==> config.mk <==
export PLATFORM = asap7
export DESIGN_NAME = serial_deserializer
export DESIGN_NICKNAME = d
export VERILOG_FILES = /design/src/rtl/serial_deserializer.sv
export SDC_FILE = /design/constraint.sdc
export NUM_CORES = 1
export LEC_CHECK = 0
export BUFFER_PORTS_ARGS = -buffer_cell BUFx4_ASAP7_75t_R
export CORE_UTILIZATION = 48
export CORNER = TC
export DETAILED_ROUTE_END_ITERATION = 6
export HOLD_SLACK_MARGIN = 2.0
export PLACE_DENSITY = 0.79
export RECOVER_POWER = 25
export SLEW_MARGIN = 0
export SYNTH_ARGS = -nofsm -noshare
export SYNTH_HDL_FRONTEND = slang
export SYNTH_SLANG_ARGS = --single-unit
==> constraint.sdc <==
# times in ps, capacitances in fF
create_clock -name clk -period 170 [get_ports clk]
set_input_delay 34 -clock clk [delete_from_list [all_inputs] [get_ports clk]]
set_output_delay 34 -clock clk [all_outputs]
set_load 2 [all_outputs]
==> src/rtl/serial_deserializer.sv <==
// -----------------------------------------------------------------------------
// serial_deserializer
//
// Receive end of the start-strobed, LSB-first serial link. A one-cycle start
// strobe opens a frame. The first data bit arrives on rx in the next cycle, and
// one bit is sampled per clock after that. When the word is complete it is
// committed into a single-entry valid/ready output buffer.
//
// Optional feature (compile-time macro SERIAL_DESER_PARITY_EN):
//   When the macro is defined, one even-parity bit follows the data bits. It is
//   sampled in a PARITY state. parity_err is registered together with the word.
//   When the macro is not defined, the frame holds only the data bits and
//   parity_err is tied low.
//
// Parameters
//   WIDTH      data bits per frame (>= 2)
//   CNT_W      bit-counter width, derived from WIDTH (leave at default)
//
// Ports
//   clk         in   rising-edge clock
//   reset       in   synchronous, active-high reset
//   start       in   frame strobe; first data bit follows next cycle
//   rx          in   serial data, LSB first
//   data_out    out  received word, held while data_valid=1
//   data_valid  out  data_out holds an unconsumed word
//   data_ready  in   consumer accept; transfer on data_valid & data_ready
//   busy        out  frame in progress (state != IDLE)
//   bit_count   out  data bits captured so far in the current frame
//   overrun     out  sticky: a completed frame was dropped (buffer full)
//   parity_err  out  parity mismatch on the word in data_out
//
// Handshake: a word transfers to the consumer on each rising edge where
// data_valid and data_ready are both 1. data_out and parity_err hold steady
// while data_valid=1 and no transfer happens. If data_ready=1 while
// data_valid=0, the input is ignored.
// -----------------------------------------------------------------------------
module serial_deserializer #(
  parameter int WIDTH = 4,
  parameter int CNT_W = $clog2(WIDTH + 1)
) (
  input  logic             clk,
  input  logic             reset,
  input  logic             start,
  input  logic             rx,
  output logic [WIDTH-1:0] data_out,
  output logic             data_valid,
  input  logic             data_ready,
  output logic             busy,
  output logic [CNT_W-1:0] bit_count,
  output logic             overrun,
  output logic             parity_err
);

`ifdef SERIAL_DESER_PARITY_EN
  typedef enum logic [1:0] {
    IDLE   = 2'd0,
    SHIFT  = 2'd1,
    PARITY = 2'd2
  } state_t;
`else
  typedef enum logic [1:0] {
    IDLE  = 2'd0,
    SHIFT = 2'd1
  } state_t;
`endif

  localparam logic [CNT_W-1:0] LAST_BIT = CNT_W'(WIDTH - 1);
  localparam logic [CNT_W-1:0] CNT_ONE  = CNT_W'(1);

  state_t           state;
  logic [WIDTH-1:0] shreg;
  logic [WIDTH-1:0] word;
  logic             last_data;
  logic             commit;
  logic             accept;
  logic             consume;

  // Word as it stands after this edge's sample. rx goes straight into its bit
  // position. That way the commit edge can load the complete word into
  // data_out without waiting for one more cycle.
  always_comb begin
    word = shreg;
    if (state == SHIFT) begin
      for (int i = 0; i < WIDTH; i++) begin
        if (bit_count == CNT_W'(i)) begin
          word[i] = rx;
        end
      end
    end
  end

  assign last_data = (state == SHIFT) && (bit_count == LAST_BIT);

`ifdef SERIAL_DESER_PARITY_EN
  logic perr_q;
  logic parity_calc;

  // Even parity over the data bits and the parity bit that rx carries now.
  assign parity_calc = (^shreg) ^ rx;
  assign commit      = (state == PARITY);
  assign parity_err  = perr_q;
`else
  assign commit      = last_data;
  assign parity_err  = 1'b0;
`endif

  assign consume = data_valid & data_ready;
  // The buffer can take a new word if it is empty or is being emptied on this edge.
  assign accept  = ~data_valid | data_ready;
  assign busy    = (state != IDLE);

  always_ff @(posedge clk) begin
    if (reset) begin
      state      <= IDLE;
      shreg      <= '0;
      bit_count  <= '0;
      data_out   <= '0;
      data_valid <= 1'b0;
      overrun    <= 1'b0;
`ifdef SERIAL_DESER_PARITY_EN
      perr_q     <= 1'b0;
`endif
    end else begin
      // ---------------- frame sequencing ----------------
      case (state)
        IDLE: begin
          // Stay idle. bit_count keeps its last value, so it still reads
          // WIDTH after a completed frame.
        end
        SHIFT: begin
          shreg     <= word;
          bit_count <= bit_count + CNT_ONE;
          if (last_data) begin
`ifdef SERIAL_DESER_PARITY_EN
            state <= PARITY;
`else
            state <= IDLE;
`endif
          end
        end
`ifdef SERIAL_DESER_PARITY_EN
        PARITY: begin
          state <= IDLE;
        end
`endif
        default: begin
          state <= IDLE;
        end
      endcase

      // A start strobe overrides the sequencing above. Before the commit edge
      // it aborts the frame and reloads the counter at bit 0. On the commit
      // edge the frame still commits below, and the next frame starts with no
      // gap.
      if (start) begin
        state     <= SHIFT;
        bit_count <= '0;
        shreg     <= '0;
      end

      // ---------------- output buffer ----------------
      if (commit) begin
        if (accept) begin
          data_out   <= word;
          data_valid <= 1'b1;
`ifdef SERIAL_DESER_PARITY_EN
          perr_q     <= parity_calc;
`endif
        end else begin
          // Buffer full and not draining: drop the word and keep the old one.
          overrun <= 1'b1;
        end
      end else if (consume) begin
        data_valid <= 1'b0;
`ifdef SERIAL_DESER_PARITY_EN
        perr_q     <= 1'b0;
`endif
      end
    end
  end

endmodule

==> reports/qor.csv <==
stage,metric,value,unit
clock_tree,Root Driver,BUFx2,
detailed_routing,routed length per instance,1.54,um
clock_tree,CTS max path bufs,2,
clock_tree,clock-pin slew on the worst setup and hold paths,25,ps
status,status,"complete, but fails checks",
detailed_routing,Via Count,798,
detailed_routing,Via density,5.43,
pwr,power per cell area,11400,mW/mm2
floorplanning,# IOs,16,
final_layout,area delta synth->final,54.5,%
sta,Final Worst Setup Slack,-33.3,ps
synthesis,Mapped Cells,74,
sta,min cycle time layout,203,ps
global_routing,number of global-route vias before repair,808,
detailed_routing,routed length on M2,89,um
synthesis,"Distinct cells, synth",30,
detailed_routing,1st-iter DRT viols,3,
synthesis,register area share after synthesis,36.4,%
detailed_routing,Remaining DRCs,0,
setup_path,CP Data Arrival Time,169,ps
synthesis,Mapped Nets,79,
synthesis,Avg Inst Size Synth,0.141,um2
clock_tree,TritonCTS clock tree,done,
synthesis,post-synth top area share,36.4,%
floorplanning,Starting Density,52.5,%
clock_tree,# hold bufs at CTS,0,
setup_path,flop2flop setup slack,-25,ps
global_routing,largest net degree at the start of global routing,10,
hold_path,HP Class,primary input to flop,
synthesis,Yosys top cell by area,DFFHQNx1,
clock_tree,# H-tree levels,1,
sta,RSZ-0062 raised after global routing,true,
global_routing,GRT Total Usage,6.95,%
final_layout,Register Area,3.79,um2
detailed_routing,Pre-antenna DRT Iters,2,
clock_tree,Clock Sinks,13,
sta,crit share post-route,120,%
final_layout,"Core Util, Final",81.1,%
pwr,Peak supply drop,5.41,mV
sta,Fmax achieved,4.92,GHz
final_layout,area of the multi-input gates,4.99,um2
final_layout,share of cells above drive strength 1,58.3,%
final_layout,"non-filler cells, final",147,
placed_design,gpl congestion,0.516,
final_layout,diode count,0,
setup_path,crit path capture type,output pin,
synthesis,Yosys reg bits,13,
global_routing,first-pass GRT wire length,374,um
status,failing checks,negative setup slack,
pwr,Total Power,0.183,mW
setup_path,crit path max fanout,2,
floorplanning,die width,6.66,um
sta,Final Max Slew Viols,0,
floorplanning,die area,44.3,um2
final_layout,fin nets,121,
floorplanning,FP Rows,16,
sta,clock skew,2.44,ps
synthesis,yosys warns,1,
synthesis,top cell types by occurrence after synthesis,"DFFHQNx1 (13), INVx1 (8), AND4x1 (5), AOI21x1 (5), NAND2x1 (5)",
sta,Fin Hold WS,21.8,ps
sta,setup violators final,17,
placed_design,placed cells,124,
detailed_routing,Routed WL,226,um
setup_path,WS Path Type,flop to output pin,
global_routing,GRT Residual Overflow,0,
floorplanning,Core Area,19.8,um2
setup_path,Worst Path Required,136,ps
clock_tree,"Clk Latency, worst-skew pair",42,ps
synthesis,synthesized cell area,10.4,um2
placed_design,PortBufs,14,
synthesis,"Top FF cell, synth",DFFHQNx1,
clock_tree,total CTS buffers,3,
synthesis,top-count cell post-synth,DFFHQNx1,
detailed_routing,M4 WL,20,um
synthesis,ys async rst share,0,%
floorplanning,Die H,6.66,um
run,max cap viols,0,
placed_design,pre-CTS setup slack,-19.8,ps
pwr,Leak,20.1,nW
sta,Final Hold Vio Count,0,
sta,Least-Margin Pin Slew,38.7,ps
setup_path,crit start category,flop,
detailed_routing,"antenna viol nets, final",0,
synthesis,"top cells by area, synth","DFFHQNx1 (36%), AOI21x1 (5.6%), AOI211x1 (5.0%)",
final_layout,Fill cells,79,
detailed_routing,M3 wire length,109,um
sta,Slew headroom,87.9,%
placed_design,detailed-placement wirelength estimate,155,um
through the flow:
step                setup TNS, ps  area (um2)
finish                       -272        16.1
global route                 -346        16.1
CTS                          -239        15.7
detailed placement           -105        13.2
global placement            -87.2        13.2
floorplan                   -12.9        10.4
final timing paths:
| path | end | depth (start not counted) | from |
|---|---|---|---|
| worst max register to register | shreg[1] | 5 | bit_count[1] |
| worst min-delay path | state[0] | 2 | start |
| worst max-delay path | bit_count[1] | 4 | bit_count[1] |
| worst min register to register | overrun | 2 | overrun |
area by class of cell:
| cell class | count | area share (%) |
|---|---|---|
| tap | 32 | 5.80 |
| multi-input combinational | 41 | 31.0 |
| clock buffer | 4 | 1.81 |
| inverter | 12 | 4.90 |
| tie | 1 | 0.272 |
| sequential | 13 | 23.6 |
| timing repair buffer | 44 | 32.6 |
what timing repair did:
item	CTS	global route
hold endpoints to repair	0	0
pin swaps	5	4
resized for setup	27	1
endpoints found under the setup margin	18	22
setup buffers	15	4
cell families (layout without fill, tap and decap cells):
| kind of cell | Yosys count | in the layout | synth area share [%] |
|---|---|---|---|
| AND/OR/NAND/NOR | 24 | 24 | 26.1 |
| buffers and inverters | 19 | 60 | 15.8 |
| AO/OA/AOI/OAI | 16 | 16 | 19.7 |
| flip-flops | 13 | 13 | 36.4 |
| other | 1 | 1 | 0.420 |
| XOR/XNOR | 1 | 1 | 1.54 |
registers in the layout, indices dropped and copies added (netlist names):
register and count:
overrun 1, data_out 4, shreg 3, state 1, data_valid 1, bit_count 3
layout by cell type (no fill, tap or decap), types with 2 or more instances in the layout:
master,instances
NAND2x1,4
OR2x2,2
OA21x2,3
INVx1,8
DFFHQNx1,13
OA211x2,2
INVx4,2
OR5x1,2
BUFx2,4
BUFx4,4
NOR2x1,2
BUFx3,17
AND4x1,5
AOI21x1,5
BUFx12f,2
AND5x1,2
BUFx6f,13
AOI211x1,3
BUFx4f,8
report_power, final:
part	switching (mW)	internal, mW
clock network	0.0307	0.0239
logic	0.0143	0.0204
registers	0.00134	0.0919
worst max-delay path: stages (launching register included):
cell	delay, ps
DFFHQNx1	62
BUFx6f	23
INVx4	7
BUFx6f	16
BUFx6f	16
routing by layer:
metal	track usage (%)	vias up	share of wire [%]
M7	0	-	0
M3	13.0	41	48
M6	0	0	0
M4	3.11	8	8.8
M5	2.78	0	3.1
M1	-	329	-
M2	15.3	420	39
(Power assumes the default switching activity.)
